## config.mk

```make
export PLATFORM = ihp-sg13g2
export DESIGN_NAME = imem_arbiter
export DESIGN_NICKNAME = d
export VERILOG_FILES = /design/src/rtl/imem_arbiter_pkg.sv /design/src/rtl/imem_arb_watchdog.sv /design/src/rtl/imem_arbiter.sv
export SDC_FILE = /design/constraint.sdc
export NUM_CORES = 1
export LEC_CHECK = 0
export BUFFER_PORTS_ARGS = -buffer_cell sg13g2_buf_2
export CAP_MARGIN = 0
export CORE_ASPECT_RATIO = 0.75
export CORE_UTILIZATION = 50
export DETAILED_ROUTE_END_ITERATION = 6
export PLACE_DENSITY = 0.93
export REMOVE_ABC_BUFFERS = 1
export SLEW_MARGIN = 5
export SYNTH_ARGS = -nofsm -noshare
export SYNTH_HDL_FRONTEND = slang
export SYNTH_SLANG_ARGS = --single-unit
```

## constraint.sdc

```tcl
create_clock -name clk -period 1.2 [get_ports clk]
set_input_delay 0 -clock clk [delete_from_list [all_inputs] [get_ports clk]]
set_output_delay 0 -clock clk [all_outputs]
set_load 0.01 [all_outputs]
```

## src/rtl/imem_arbiter_pkg.sv

```systemverilog
// Shared definitions for the instruction/data memory arbiter: FSM encodings,
// quad-word/word width macros and the word-lane select helper.
`ifndef IMEM_ARBITER_PKG_SV
`define IMEM_ARBITER_PKG_SV

`ifndef QWORD
`define QWORD 128
`endif
`ifndef WORD
`define WORD 32
`endif

package imem_arbiter_pkg;

  typedef enum logic [1:0] {
    IDLE    = 2'd0,
    GRANT_I = 2'd1,
    GRANT_D = 2'd2,
    RESP    = 2'd3
  } arb_state_e;

  localparam logic SIDE_I = 1'b0;
  localparam logic SIDE_D = 1'b1;

  // Word 0 is the most significant word of the block.
  function automatic logic [`WORD-1:0] word_lane(input logic [`QWORD-1:0] blk,
                                                 input logic [1:0]        sel);
    logic [`WORD-1:0] w;
    case (sel)
      2'd0:    w = blk[127:96];
      2'd1:    w = blk[95:64];
      2'd2:    w = blk[63:32];
      default: w = blk[31:0];
    endcase
    return w;
  endfunction

endpackage

`endif

```

## src/rtl/imem_arb_watchdog.sv

```systemverilog
// Transaction watchdog: counts cycles spent waiting on the memory and raises a
// sticky timeout flag when the wait exceeds TIMEOUT cycles.
module imem_arb_watchdog #(
  parameter int TIMEOUT = 255
) (
  input  logic clk,
  input  logic rst_n,
  input  logic run_i,
  input  logic memReady_i,
  output logic expire_o,
  output logic timeoutErr_o
);

  localparam logic [7:0] LAST_CNT = 8'(TIMEOUT - 1);

  logic [7:0] cnt_q, cnt_d;
  logic       err_q, err_d;

  // A completion arriving on the final cycle wins over the expiry.
  always_comb begin
    expire_o = run_i && !memReady_i && (cnt_q == LAST_CNT);
    cnt_d    = run_i ? cnt_q + 8'd1 : 8'd0;
    err_d    = err_q | expire_o;
  end

  always_ff @(posedge clk or negedge rst_n) begin
    if (!rst_n) begin
      cnt_q <= 8'd0;
      err_q <= 1'b0;
    end else begin
      cnt_q <= cnt_d;
      err_q <= err_d;
    end
  end

  assign timeoutErr_o = err_q;

endmodule

```

## src/rtl/imem_arbiter.sv

```systemverilog
// Single-port arbiter sharing one quad-word memory between I-cache refill and
// data accesses. IMEM_ARB_ROUND_ROBIN_EN selects round-robin instead of D-priority.
module imem_arbiter
  import imem_arbiter_pkg::*;
#(
  parameter int TIMEOUT = 255,
  parameter int ADDR_W  = 32
) (
  input  logic              clk,
  input  logic              rst_n,
  input  logic              icReq,
  input  logic [ADDR_W-1:0] icAddr,
  output logic [127:0]      icQdata,
  output logic              icReady,
  input  logic              dReq,
  input  logic              dWe,
  input  logic [ADDR_W-1:0] dAddr,
  input  logic [31:0]       dWdata,
  output logic [31:0]       dRdata,
  output logic              dReady,
  output logic              memReq,
  output logic              memWe,
  output logic [ADDR_W-1:0] memAddr,
  output logic [31:0]       memWdata,
  input  logic [127:0]      memQdata,
  input  logic              memReady,
  output logic              timeoutErr
);

  arb_state_e        state_q;
  logic              memReq_q;
  logic              memWe_q;
  logic [ADDR_W-1:0] memAddr_q;
  logic [31:0]       memWdata_q;
  logic [1:0]        lane_q;
  logic [127:0]      icQdata_q;
  logic [31:0]       dRdata_q;
  logic              icReady_q;
  logic              dReady_q;

  logic              pick_d;
  logic              wd_run;
  logic              wd_expire;
  logic              done;
  logic              unused_addr_bits;

  assign unused_addr_bits = ^{icAddr[3:0], dAddr[1:0]};

`ifdef IMEM_ARB_ROUND_ROBIN_EN
  logic lastGrant_q;

  // On a tie the side that did not win last time goes first.
  assign pick_d = dReq && (!icReq || (lastGrant_q == SIDE_I));

  always_ff @(posedge clk or negedge rst_n) begin
    if (!rst_n) begin
      lastGrant_q <= SIDE_I;
    end else if ((state_q == IDLE) && (icReq || dReq)) begin
      lastGrant_q <= pick_d ? SIDE_D : SIDE_I;
    end
  end
`else
  assign pick_d = dReq;
`endif

  assign wd_run = (state_q == GRANT_I) || (state_q == GRANT_D);
  assign done   = memReady || wd_expire;

  imem_arb_watchdog #(
    .TIMEOUT (TIMEOUT)
  ) u_watchdog (
    .clk          (clk),
    .rst_n        (rst_n),
    .run_i        (wd_run),
    .memReady_i   (memReady),
    .expire_o     (wd_expire),
    .timeoutErr_o (timeoutErr)
  );

  always_ff @(posedge clk or negedge rst_n) begin
    if (!rst_n) begin
      state_q    <= IDLE;
      memReq_q   <= 1'b0;
      memWe_q    <= 1'b0;
      memAddr_q  <= '0;
      memWdata_q <= '0;
      lane_q     <= 2'd0;
      icQdata_q  <= '0;
      dRdata_q   <= '0;
      icReady_q  <= 1'b0;
      dReady_q   <= 1'b0;
    end else begin
      icReady_q <= 1'b0;
      dReady_q  <= 1'b0;
      case (state_q)
        IDLE: begin
          if (icReq || dReq) begin
            memReq_q <= 1'b1;
            if (pick_d) begin
              state_q    <= GRANT_D;
              memAddr_q  <= {dAddr[ADDR_W-1:2], 2'b00};
              memWe_q    <= dWe;
              memWdata_q <= dWdata;
              lane_q     <= dAddr[3:2];
            end else begin
              state_q    <= GRANT_I;
              memAddr_q  <= {icAddr[ADDR_W-1:4], 4'b0000};
              memWe_q    <= 1'b0;
              memWdata_q <= '0;
            end
          end
        end
        GRANT_I: begin
          if (done) begin
            state_q   <= RESP;
            memReq_q  <= 1'b0;
            icReady_q <= 1'b1;
            icQdata_q <= memReady ? memQdata : '0;
          end
        end
        GRANT_D: begin
          // Writes and aborted reads both return a zero word.
          if (done) begin
            state_q  <= RESP;
            memReq_q <= 1'b0;
            memWe_q  <= 1'b0;
            dReady_q <= 1'b1;
            dRdata_q <= (memReady && !memWe_q) ? word_lane(memQdata, lane_q) : '0;
          end
        end
        RESP: begin
          state_q <= IDLE;
        end
        default: begin
          state_q <= IDLE;
        end
      endcase
    end
  end

  assign memReq   = memReq_q;
  assign memWe    = memWe_q;
  assign memAddr  = memAddr_q;
  assign memWdata = memWdata_q;
  assign icQdata  = icQdata_q;
  assign icReady  = icReady_q;
  assign dRdata   = dRdata_q;
  assign dReady   = dReady_q;

endmodule

```

-- After elaboration in Yosys (flattened, before gate mapping)
Index checks and enable logic that the tools add are counted.
- bits in registers: 241
- input bits: 230
- output and inout bits: 229
- word-level logic and storage cells: 62
- add/sub/neg operators: 1
- eq/ne operators: 9
- multiplexer cells: 19
- bitwise logic cells: 1
- reductions and logical operators: 20
- operators with widths (cell ; number):
    $mux 128 ; 1
    $mux 32 ; 3
    $pmux 32 s3 ; 1
    $reduce_and 3->1 ; 3
    $add 8x1->8 const B ; 1
    $eq 8x8->1 const B ; 1
    $mux 8 ; 1
    $reduce_and 2->1 ; 4
    $mux 1 ; 7
    $eq 2x2->1 const B ; 3
    $mux 2 ; 3
    $pmux 2 s3 ; 1
    $eq 2x1->1 const B ; 2
    $logic_not 2->1 ; 2
    $ne 2x2->1 const B ; 2
    $pmux 1 s2 ; 2
    $reduce_bool 2->1 ; 2
    $logic_and 1x1->1 ; 3
    $logic_or 1x1->1 ; 3
    $logic_not 1->1 ; 2
    $ne 2x1->1 const B ; 1
    $reduce_or 2->1 ; 1
    $or 1x1->1 ; 1

-- Longest topological paths before layout
Gate-level depths: netlist of the first run.
- word-level depth: 7
- depth in mapped cells: 8
- depth with buffers taken out: 4

-- By module
From an unflattened synthesis of the first run, not the netlist that was laid out.
- cells, all modules: 1044
- area total of the unflattened synthesis: 20811.1 µm²
- by module, submodules not included (module ; times used ; cells an instance ; area each (µm²)):
    imem_arbiter ; 1 ; 1003 ; 20052.7
    imem_arb_watchdog ; 1 ; 41 ; 758.4

-- Worst setup path after synthesis of the first run
No wires, ideal clock.
- path kind: reg2reg
- start: register u_watchdog.cnt_q[1]
- end: register state_q[0]
- setup time: 0.117 ns
- arrival time: 0.927 ns
- required time: 1.083 ns
- path slack: 0.156 ns
- stages on the path, launching flop included: 7
- buffers on the path: 2
- period minus slack after synthesis: 1.044 ns
- path through: dfrbpq_1 -> nand4_1 -> or4_2 -> a21oi_2 -> buf_8 -> buf_16 -> nand2b_1
- cells in the longest elaborated chain, start to end: 5
- ends and longest elaborated chain (element ; line ; RTL):
    start: declaration ; imem_arb_watchdog.sv:16 ; logic [7:0] cnt_q, cnt_d;
    start signal: assignment ; imem_arb_watchdog.sv:31 ; cnt_q <= cnt_d;
    $eq 8x8->1 ; imem_arb_watchdog.sv:21 ; expire_o = run_i && !memReady_i && (cnt_q == LAST_CNT);
    $logic_and 1x1->1 ; imem_arb_watchdog.sv:21 ;
    $logic_or 1x1->1 ; imem_arbiter.sv:67 ; assign done = memReady || wd_expire;
    $ne 2x1->1 (no source line) ; -- ;
    $reduce_and 2->1 (no source line) ; -- ;
    end signal: assignment ; imem_arbiter.sv:82 ; state_q <= IDLE;
    end signal: assignment ; imem_arbiter.sv:100 ; state_q <= GRANT_D;
    end signal: assignment ; imem_arbiter.sv:106 ; state_q <= GRANT_I;
    end: declaration ; imem_arbiter.sv:30 ; arb_state_e state_q;
No other way between the ends.
A chain may end at the register's enable or synchronous reset.

-- Final worst setup path of the first run
- start: register u_watchdog.cnt_q[3]
- end: register dRdata_q[0] (netlist: dRdata[0])
- cells in the longest elaborated chain, start to end: 4
- ends and longest elaborated chain (element ; line ; RTL):
    $eq 8x8->1 ; imem_arb_watchdog.sv:21 ;
    $logic_and 1x1->1 ; imem_arb_watchdog.sv:21 ;
    $logic_or 1x1->1 ; imem_arbiter.sv:67 ;
    $reduce_and 2->1 (no source line) ; -- ;
    end signal: assignment ; imem_arbiter.sv:128 ; dRdata_q <= (memReady && !memWe_q) ? word_lane(memQdata, lane_q) : '0;
    end: declaration ; imem_arbiter.sv:37 ; logic [31:0] dRdata_q;
No other way between the ends.

==> run summary, run 1 <==
clock root buffer: buf_8
DP HPWL: 42.6 mm
post-route setup TNS: -0.818 ns
Well Taps: 0
# clock sinks: 239
GRT Total Usage: 15.6%
Final Hold Viols: 0
Die Area: 54800 um2
CTS H-tree depth: 3
clock buffer depth: 3
multi-input logic area: 6400 um2
startpoint types: flop
first-pass GRT wire length: 95.7 mm
Setup CP Type: flop to flop
final-report max-slew violation count: 0
simple-gate share of the synthesized area: 10.9%
final setup violation count: 29
Port Buffers: 450
# diodes: 0
CP Capture Type: flop
max capacitance violation total: 0
chip height: 207 um
antenna violations before repair: 0
fin crit period: 1.27 ns
most frequent cells in the layout: 489 x buf_2, 237 x dfrbpq_1, 220 x dlygate4sd3_1, 129 x and2_1, 128 x a21o_1
max-fanout violation count: 0
Final WS setup: -0.0654 ns
crit-path cells: nand4_1 > buf_1 > or4_2 > a21oi_2 > buf_2 > buf_8 > o21ai_1
max incr delay on CP: 0.24 ns
worst-margin pin slew: 0.293 ns
RSZ-0062 raised after global routing: true
Fin Clk Skew: 0.0118 ns
DR WL/cell: 38.8 um
Gate Count Post-Synth: 932
Peak VDD IR: 22.1 mV
ANT nets after route: 0
xor-xnor portion of the synthesized cell area: 0.588%
Area Growth Syn to Fin: 52.2%
via density per instance: 6.51
final wirelength: 68.0 mm
fin nets: 1980
pwr dens: 1170 nW/um2
Placed Instances: 1480
status: finished with violations
Initial Utilization: 50.7%
GRT overflow: 0
Post-DP Area: 24200 um2
FF+latch count, synth: 239
Synth Flop Type: dfrbpq_1
boundary pin count: 459
Hold Crit Class: primary input to flop
Non-Filler Instances: 1751
DR vias: 11400
worst-skew pair later-pin latency: 0.29 ns
largest net degree at the start of global routing: 9
fmax: 790 MHz
Seq/Total Area, Yosys: 59.3%
WP data required: 1.36 ns
row count: 45
GP Congestion: 0.604
CP max-delay cell: or4_2
post-synthesis mux area share: 6.36%
crit path DAT: 1.42 ns
die width: 264 um
Pleak: 911 nW
CTS tree: done
largest family of logic cells by synthesized area: compound AO/OA/AOI/OAI gates
failing checks: setup timing
CP max FO: 8
core area: 38900 um2
CTS clock-pin slew for the worst setup and hold paths: 0.03 ns
Iteration-0 DRC Markers: 1194
most common cell after layout, fill and taps aside: buf_2
Slew HR: 88.3%
Hold Slack: 0.0434 ns
Filler Cell Count: 1307
register area: 11700 um2
Avg Cell Area, Syn: 21.2 um2
cell area after synthesis: 19700 um2
Num CTS Buffers: 39
Final Instance Area: 30100 um2
Synth warnings: 1
first-pass iteration count of the detailed router: 5
via count of the first global-routing pass: 11200
library cells used by synthesis: 32
share of layout cells above drive strength 1: 33.5%
complex-gate fraction of the synthesized area: 14.5%
Final Cycle Share: 105%
residual DRC count: 0
## logic make-up (layout without fill, tap and decap cells)
group,after synthesis,in the layout
compound gates,258,258
simple gates,247,247
flops,239,239
buf+inv,145,963
mux,34,34
xor+xnor,8,8
other cells,1,2
## routing by layer
| layer | share of wire (%) | track usage (%) | routed length, um |
|---|---|---|---|
| Metal2 | 54 | 43.1 | 36500 |
| Metal3 | 36 | 19.8 | 24400 |
| Metal4 | 10 | 2.52 | 7090 |
| Metal5 | 0.035 | 0 | 24 |
## synthesized netlist by cell type, types with 2 or more instances
cell,n,area share [%]
nand4_1,2,0.11
buf_2,36,1.7
buf_4,4,0.29
mux2_1,2,0.18
mux4_1,32,6.2
xor2_1,4,0.29
nand3_1,2,0.092
dfrbpq_1,239,59
buf_16,14,3.2
a21oi_1,30,1.4
buf_1,15,0.55
nor2_1,10,0.37
a21o_1,128,8.2
nor2b_1,29,1.3
and2_1,130,6.0
nand2_1,65,2.4
buf_8,5,0.60
xnor2_1,4,0.29
o21ai_1,65,3.0
inv_1,71,2.0
a22oi_1,34,1.9
## stage by stage
| step | worst slack [ns] | power [mW] | util [%] |
|---|---|---|---|
| after CTS | 0.00501 | 33.8 | 75.8 |
| after global placement | -0.128 | 26.1 | 62.2 |
| after detailed placement | -0.252 | 26.5 | 62.2 |
| after floorplan | -2.33 | 21.8 | - |
| after global routing | -0.102 | 36.1 | 77.2 |
| final | -0.0654 | 35.0 | 77.2 |
## final timing paths
path	start	endpoint	slack (ns)	cells past startpoint
setup / recovery	u_watchdog.cnt_q[3]$_DFF_PN0_	dRdata[0]$_DFFE_PN0P_	-0.07	7
hold / removal	icReq	state_q[0]$_DFFE_PN0P_	0.04	4
max in group asynchronous	rst_n	icQdata[33]$_DFFE_PN0P_	0.56	5
hold reg to reg	memAddr[7]$_DFFE_PN0P_	memAddr[7]$_DFFE_PN0P_	0.29	2
setup reg to reg	u_watchdog.cnt_q[3]$_DFF_PN0_	dRdata[0]$_DFFE_PN0P_	-0.07	7
min in group asynchronous	rst_n	icQdata[106]$_DFFE_PN0P_	0.12	2
## state kept, by name, indices dropped and copies added (netlist names), 2 cells and up
name,cells
memAddr,30
state_q,2
u_watchdog.cnt_q,8
lane_q,2
dRdata,32
icQdata,128
memWdata,32
## cell type report
class / instances / area share (%)
Clock buffer: 41 / 5.54
Clock inverter: 1 / 0.0181
Inverter: 71 / 1.29
Multi-Input combinational cell: 547 / 21.3
Sequential cell: 239 / 39.0
Tie cell: 2 / 0.0483
Timing Repair Buffer: 850 / 32.8
## where the power goes
part | total, mW | internal (mW) | switching (mW)
Combinational | 11.1 | 5.77 | 5.31
Sequential | 17.1 | 15.6 | 1.47
Clock | 6.88 | 4.42 | 2.46
## worst max-delay path: cells and delay by family, from the launching register on
kind,cells,cell delay (ns)
AOI/OAI and AO/OA,2,0.19
DFF,1,0.19
buffers and inverters,3,0.34
and+or+nand+nor,2,0.41
## timing repair
| action | in CTS | in global routing |
|---|---|---|
| pin swaps | 3 | 22 |
| gates resized for setup | 15 | 58 |
| hold buffers | 220 | 0 |
| setup buffers | 4 | 10 |
| endpoints found under the setup margin | 128 | 202 |
| hold endpoints to repair | 194 | 0 |
(Power assumes the default switching activity.)
==> run 2, diff against run 1 <==
--- a/config.mk
+++ b/config.mk
@@ -12,6 +12,7 @@
 export DETAILED_ROUTE_END_ITERATION = 6
 export PLACE_DENSITY = 0.93
 export REMOVE_ABC_BUFFERS = 1
+export SETUP_SLACK_MARGIN = 0.4
 export SLEW_MARGIN = 5
 export SYNTH_ARGS = -nofsm -noshare
 export SYNTH_HDL_FRONTEND = slang
==> run summary, run 2 (synthesis gave the netlist of run 1 again) <==
status: finished with violations
failing checks: setup timing
GP Congestion: 0.604 (unchanged)
chip height: 207 um (unchanged)
startpoint types: flop
Final WS setup: -0.0891 ns (-0.0237 ns)
top cell family by delay on the critical path: simple AND/OR/NAND/NOR gates
die width: 264 um (unchanged)
most common cell after layout, fill and taps aside: buf_2
Filler Cell Count: 1051 (-20%)
fin nets: 2021 (+2.1%)
boundary pin count: 459 (unchanged)
largest net degree at the start of global routing: 9 (unchanged)
register area: 11700 um2 (about the same)
Final Hold Viols: 0 (unchanged)
first-pass iteration count of the detailed router: 5 (unchanged)
DR WL/cell: 42.3 um (+9.0%)
share of layout cells above drive strength 1: 37.7% (+4.1 points)
Initial Utilization: 50.7% (unchanged)
clock root buffer: buf_8
fmax: 776 MHz (-1.8%)
pwr dens: 1180 nW/um2 (+0.88%)
crit-path cells: nand4_1 > buf_1 > or4_2 > a21oi_2 > buf_2 > buf_8 > buf_16 > o21ai_1
residual DRC count: 0 (unchanged)
multi-input logic area: 6520 um2 (+1.9%)
CTS tree: done
first-pass GRT wire length: 101 mm (+5.3%)
GRT Total Usage: 16.5% (+0.91 points)
fin crit period: 1.29 ns (+0.0237 ns)
Fin Clk Skew: 0.0109 ns (-0.000903 ns)
# diodes: 0 (unchanged)
Setup CP Type: flop to flop
max FFs per register: 128 (unchanged)
Well Taps: 0 (unchanged)
Peak VDD IR: 23.9 mV (+8.2%)
CTS clock-pin slew for the worst setup and hold paths: 0.03 ns (about the same)
core area: 38900 um2 (unchanged)
worst-skew pair later-pin latency: 0.29 ns (about the same)
worst-margin pin slew: 0.273 ns (-0.0202 ns)
antenna violations before repair: 0 (unchanged)
Iteration-0 DRC Markers: 1223 (+2.4%)
CP Capture Type: flop
DP HPWL: 42.6 mm (unchanged)
RSZ-0062 raised after global routing: true
Post-DP Area: 24200 um2 (unchanged)
Slew HR: 89.1% (+0.81 points)
Buf+Inv Stages, Crit Path: 4 (+1)
GRT overflow: 0 (unchanged)
CP max-delay cell: or4_2
row count: 45 (unchanged)
max incr delay on CP: 0.22 ns (-0.02 ns)
max-fanout violation count: 0 (unchanged)
max capacitance violation total: 0 (unchanged)
via count of the first global-routing pass: 11400 (+2.1%)
# clock sinks: 239 (unchanged)
WP data required: 1.36 ns (about the same)
Num CTS Buffers: 39 (unchanged)
Port Buffers: 450 (unchanged)
Hold Crit Class: primary input to flop
most frequent cells in the layout: 489 x buf_2, 234 x dfrbpq_1, 219 x dlygate4sd3_1, 128 x a21o_1, 127 x and2_1
Area Growth Syn to Fin: 63.4%
CTS H-tree depth: 3 (unchanged)
Final Cycle Share: 107% (+2.0 points)
crit path DAT: 1.45 ns (+0.03 ns)
Die Area: 54800 um2 (unchanged)
DR vias: 12300 (+7.6%)
via density per instance: 6.84 (+5.1%)
Final Instance Area: 32300 um2 (+7.3%)
final wirelength: 75.9 mm (+12%)
final-report max-slew violation count: 0 (unchanged)
Pleak: 851 nW (-6.5%)
Util after Layout: 82.8% (+5.7 points)
ANT nets after route: 0 (unchanged)
CP max FO: 8 (unchanged)
clock buffer depth: 3 (unchanged)
final setup violation count: 25 (-14%)
run 2: through the flow:
stage	power, mW	TNS (ns)	std cells	hold WS [ns]	setup slack (ns)
after global routing	38.9	-2.52	1792	0.0351	-0.125
after global placement	26.1	-8.02	1477	0.166	-0.128
after detailed placement	26.5	-16.49	1480	0.172	-0.252
final	37.9	-0.855	1792	0.0478	-0.0891
after CTS	35.8	-0.0243	1769	0.000923	-0.00801
after floorplan	21.8	-403.07	859	0.0956	-2.33
run 2: tightest hold or removal path: stages:
cell	delay, ns
buf_2	0.06
nor2b_1	0.07
a21oi_1	0.09
o21ai_1	0.08
run 2: layout make-up:
class | instances | area share (%)
tie cells | 2 | 0.0450
clock inverters | 1 | 0.0169
repair buffers | 891 | 37.0
inverters | 71 | 1.21
clock buffers | 41 | 5.16
multi-input cells | 547 | 20.2
flip-flops and latches | 239 | 36.3
run 2: worst paths after layout:
path | cells after the start | start | slack (ns) | end
max in group asynchronous | 5 | rst_n | 0.54 | memWdata[26]$_DFFE_PN0P_
worst min register to register | 2 | memAddr[7]$_DFFE_PN0P_ | 0.29 | memAddr[7]$_DFFE_PN0P_
worst max-delay path | 8 | u_watchdog.cnt_q[3]$_DFF_PN0_ | -0.09 | dRdata[11]$_DFFE_PN0P_
worst max register to register | 8 | u_watchdog.cnt_q[3]$_DFF_PN0_ | -0.09 | dRdata[11]$_DFFE_PN0P_
worst min-delay path | 4 | icAddr[21] | 0.05 | memAddr[21]$_DFFE_PN0P_
min in group asynchronous | 2 | rst_n | 0.13 | icQdata[10]$_DFFE_PN0P_
run 2: metal layers:
metal,vias to the layer above,routed length (um),global-route usage [%]
Metal1,5091,-,-
Metal2,6095,39900,46.4
Metal3,1066,26200,20.4
Metal4,9,9680,2.60
Metal5,-,57,0
run 2: timing repair:
action	4_1_cts	5_1_grt
hold endpoints to repair	195	0
cloned	0	0
hold buffers	219	0
gates resized for setup	198	55
setup buffers	28	23
pin swaps	176	29
setup endpoints to repair	239	239
run 2: power breakdown:
part           switching (mW)  total (mW)  internal [mW]
combinational            6.06        13.8           7.70
clock                    2.54        6.96           4.43
sequential               1.61        17.2           15.6
==> run 3, diff against run 2 <==
--- a/config.mk
+++ b/config.mk
@@ -7,8 +7,10 @@
 export LEC_CHECK = 0
 export BUFFER_PORTS_ARGS = -buffer_cell sg13g2_buf_2
 export CAP_MARGIN = 0
+export CELL_PAD_IN_SITES_DETAIL_PLACEMENT = 1
+export CELL_PAD_IN_SITES_GLOBAL_PLACEMENT = 2
 export CORE_ASPECT_RATIO = 0.75
-export CORE_UTILIZATION = 50
+export CORE_UTILIZATION = 33
 export DETAILED_ROUTE_END_ITERATION = 6
 export PLACE_DENSITY = 0.93
 export REMOVE_ABC_BUFFERS = 1
==> run summary, run 3 (synthesis gave the netlist of run 1 again) <==
status: finished with violations
failing checks: setup timing
Port Buffers: 450 (unchanged)
core area: 58600 um2 (+50%)
max capacitance violation total: 0 (unchanged)
Hold Path End: memAddr[22]$_DFFE_PN0P_
share of layout cells above drive strength 1: 38.0% (+0.32 points)
Area Growth Syn to Fin: 65.3%
fmax: 823 MHz (+6.0%)
startpoint types: flop
first-pass iteration count of the detailed router: 4 (-1)
largest net degree at the start of global routing: 9 (unchanged)
CP max FO: 8 (unchanged)
clock buffer depth: 3 (unchanged)
RR Startpoint: u_watchdog.cnt_q[1]$_DFF_PN0_
Min-Delay Startpoint: icAddr[22]
Switching Power: 9.86 mW (-3.4%)
Num CTS Buffers: 39 (unchanged)
r2r setup slk: -0.02 ns (+0.07 ns)
via count of the first global-routing pass: 11500 (+0.31%)
max incr delay on CP: 0.22 ns (about the same)
worst-margin pin slew: 0.262 ns (-0.0105 ns)
via density per instance: 6.13 (-10%)
most common cell after layout, fill and taps aside: buf_2
Comb power frac: 36.2% (about the same)
Worst Reg-to-Reg Cells: 7 (-1)
residual DRC count: 0 (unchanged)
Final WS setup: -0.0157 ns (+0.0735 ns)
CTS tree: done
ANT nets after route: 0 (unchanged)
multi-input logic area: 6530 um2 (about the same)
chip height: 247 um (+19%)
Fin Clk Skew: 0.00470 ns (-0.00616 ns)
Filler Cell Count: 3527 (+240%)
fin nets: 2006 (-0.74%)
Place WS: -0.0917 ns (+0.161 ns)
first-pass GRT wire length: 102 mm (+1.4%)
Clk network pwr share: 19.7% (+1.3 points)
boundary pin count: 459 (unchanged)
worst r2r dst: dRdata[25]$_DFFE_PN0P_
Setup CP Type: flop to flop
final-report max-slew violation count: 0 (unchanged)
worst-skew pair later-pin latency: 0.26 ns (-0.03 ns)
Slew HR: 89.5% (+0.42 points)
Well Taps: 0 (unchanged)
GRT Total Usage: 11.6% (-4.9 points)
WP data required: 1.33 ns (-0.03 ns)
antenna violations before repair: 0 (unchanged)
final setup violation count: 6 (-76%)
Hold Path Cell Cnt: 4 (unchanged)
max-fanout violation count: 0 (unchanged)
CP Capture Type: flop
Seq pwr share: 44.2% (-1.2 points)
max FFs per register: 128 (unchanged)
Pint: 28.6 mW (+3.1%)
CTS clock-pin slew for the worst setup and hold paths: 0.02 ns (about the same)
# diodes: 0 (unchanged)
CP max-delay cell: or4_2
DP HPWL: 47.8 mm (+12%)
DR vias: 10900 (-11%)
# clock sinks: 239 (unchanged)
final wirelength: 71.6 mm (-5.6%)
crit path DAT: 1.35 ns (-0.10 ns)
Final Cycle Share: 101% (-6.1 points)
die width: 317 um (+20%)
Pleak: 1810 nW (+110%)
fin crit period: 1.22 ns (-0.0735 ns)
Hold Slack: 0.0419 ns (-0.00590 ns)
DR WL/cell: 40.3 um (-4.8%)
Die Area: 78300 um2 (+43%)
Peak VDD IR: 14.1 mV (-41%)
Hold Crit Class: primary input to flop
crit-path cells: nand4_1 > buf_1 > or4_2 > a21oi_2 > buf_8 > buf_16 > o21ai_1
Iteration-0 DRC Markers: 744 (-39%)
sw frac: 25.7% (-1.3 points)
clock root buffer: buf_16
pwr dens: 1180 nW/um2 (+0.19%)
GRT overflow: 0 (unchanged)
RSZ-0062 raised after global routing: true
row count: 55 (+22%)
Final Hold Viols: 0 (unchanged)
register area: 11700 um2 (about the same)
GP Congestion: 0.607 (+0.48%)
CTS H-tree depth: 3 (unchanged)
most frequent cells in the layout: 481 x buf_2, 235 x dfrbpq_1, 216 x dlygate4sd3_1, 128 x and2_1, 128 x a21o_1
Initial Utilization: 33.7% (-17 points)
==> run 3: cell count changes in the layout (fill, tap and decap cells not counted), moves of 2 or more <==
cell	change
buf_1	-13
buf_16	+18
buf_2	-8
buf_4	+2
buf_8	-11
dlygate4sd3_1	-3
nor2_1	-2
nor2_2	+2
==> run 3: per-stage QoR <==
stage	instance area [um2]	utilization (%)	power, mW	instances	setup TNS [ns]
floorplan	18500	-	21.8	859	-403.07
global placement	24400	41.6	26.7	1475	-1.63
detailed placement	24400	41.6	27.0	1476	-6.32
CTS	31900	54.4	37.3	1759	-0.149
global route	32600	55.7	39.9	1777	-3.71
finish	32600	55.7	38.4	1777	-0.0311
==> run 3: metal layers <==
layer / wire length, um / vias up / share of wire (%) / global-route usage (%)
Metal3: 25800 / 348 / 36 / 15.1
Metal4: 3630 / 0 / 5.1 / 0.864
Metal2: 42200 / 5472 / 59 / 32.5
Metal5: 0 / - / 0 / 0
Metal1: - / 5065 / - / -
==> run 3: worst max path at each step <==
| stage | cells past startpoint | slack [ns] | from | to |
|---|---|---|---|---|
| 3_3_place_gp | 7 | -0.04 | u_watchdog.cnt_q[5]$_DFF_PN0_ | icQdata[6]$_DFFE_PN0P_ |
| 2_1_floorplan | 4 | -2.33 | u_watchdog.cnt_q[4]$_DFF_PN0_ | icQdata[0]$_DFFE_PN0P_ |
| 3_5_place_dp | 7 | -0.09 | u_watchdog.cnt_q[5]$_DFF_PN0_ | icQdata[95]$_DFFE_PN0P_ |
| 4_1_cts | 8 | -0.01 | u_watchdog.cnt_q[2]$_DFF_PN0_ | icQdata[0]$_DFFE_PN0P_ |
| 6_report | 7 | -0.02 | u_watchdog.cnt_q[1]$_DFF_PN0_ | dRdata[25]$_DFFE_PN0P_ |
| 5_1_grt | 7 | -0.07 | u_watchdog.cnt_q[4]$_DFF_PN0_ | dRdata[1]$_DFFE_PN0P_ |
==> run 3: layout make-up <==
class	count	share of cell area, %
multi-input combinational	547	20.0
timing repair buffer	876	37.1
sequential	239	35.9
tie	2	0.0445
clock inverter	1	0.0167
inverter	71	1.18
clock buffer	41	5.70
==> run 3: power groups by stage <==
stage,Sequential (mW),Clock [mW],Combinational (mW)
after floorplan,17.7,0,4.03
after global placement,16.8,0,9.91
after detailed placement,16.8,0,10.2
after CTS,16.8,7.55,13.0
after global routing,17.2,7.90,14.8
final,17.0,7.56,13.9
==> run 3: repair_timing <==
item,in CTS,in global routing
setup endpoints to repair,239,239
pin swaps,141,50
setup buffers,25,18
resized for setup,175,61
endpoints found under the hold margin,195,0
hold buffers,216,0
==> run 3: worst max-delay path, delay by kind of cell (launching register included) <==
family / cells / cell delay [ns]
AND/OR/NAND/NOR: 2 / 0.40
flip-flops: 1 / 0.18
buffers and inverters: 3 / 0.32
AO/OA/AOI/OAI: 2 / 0.19
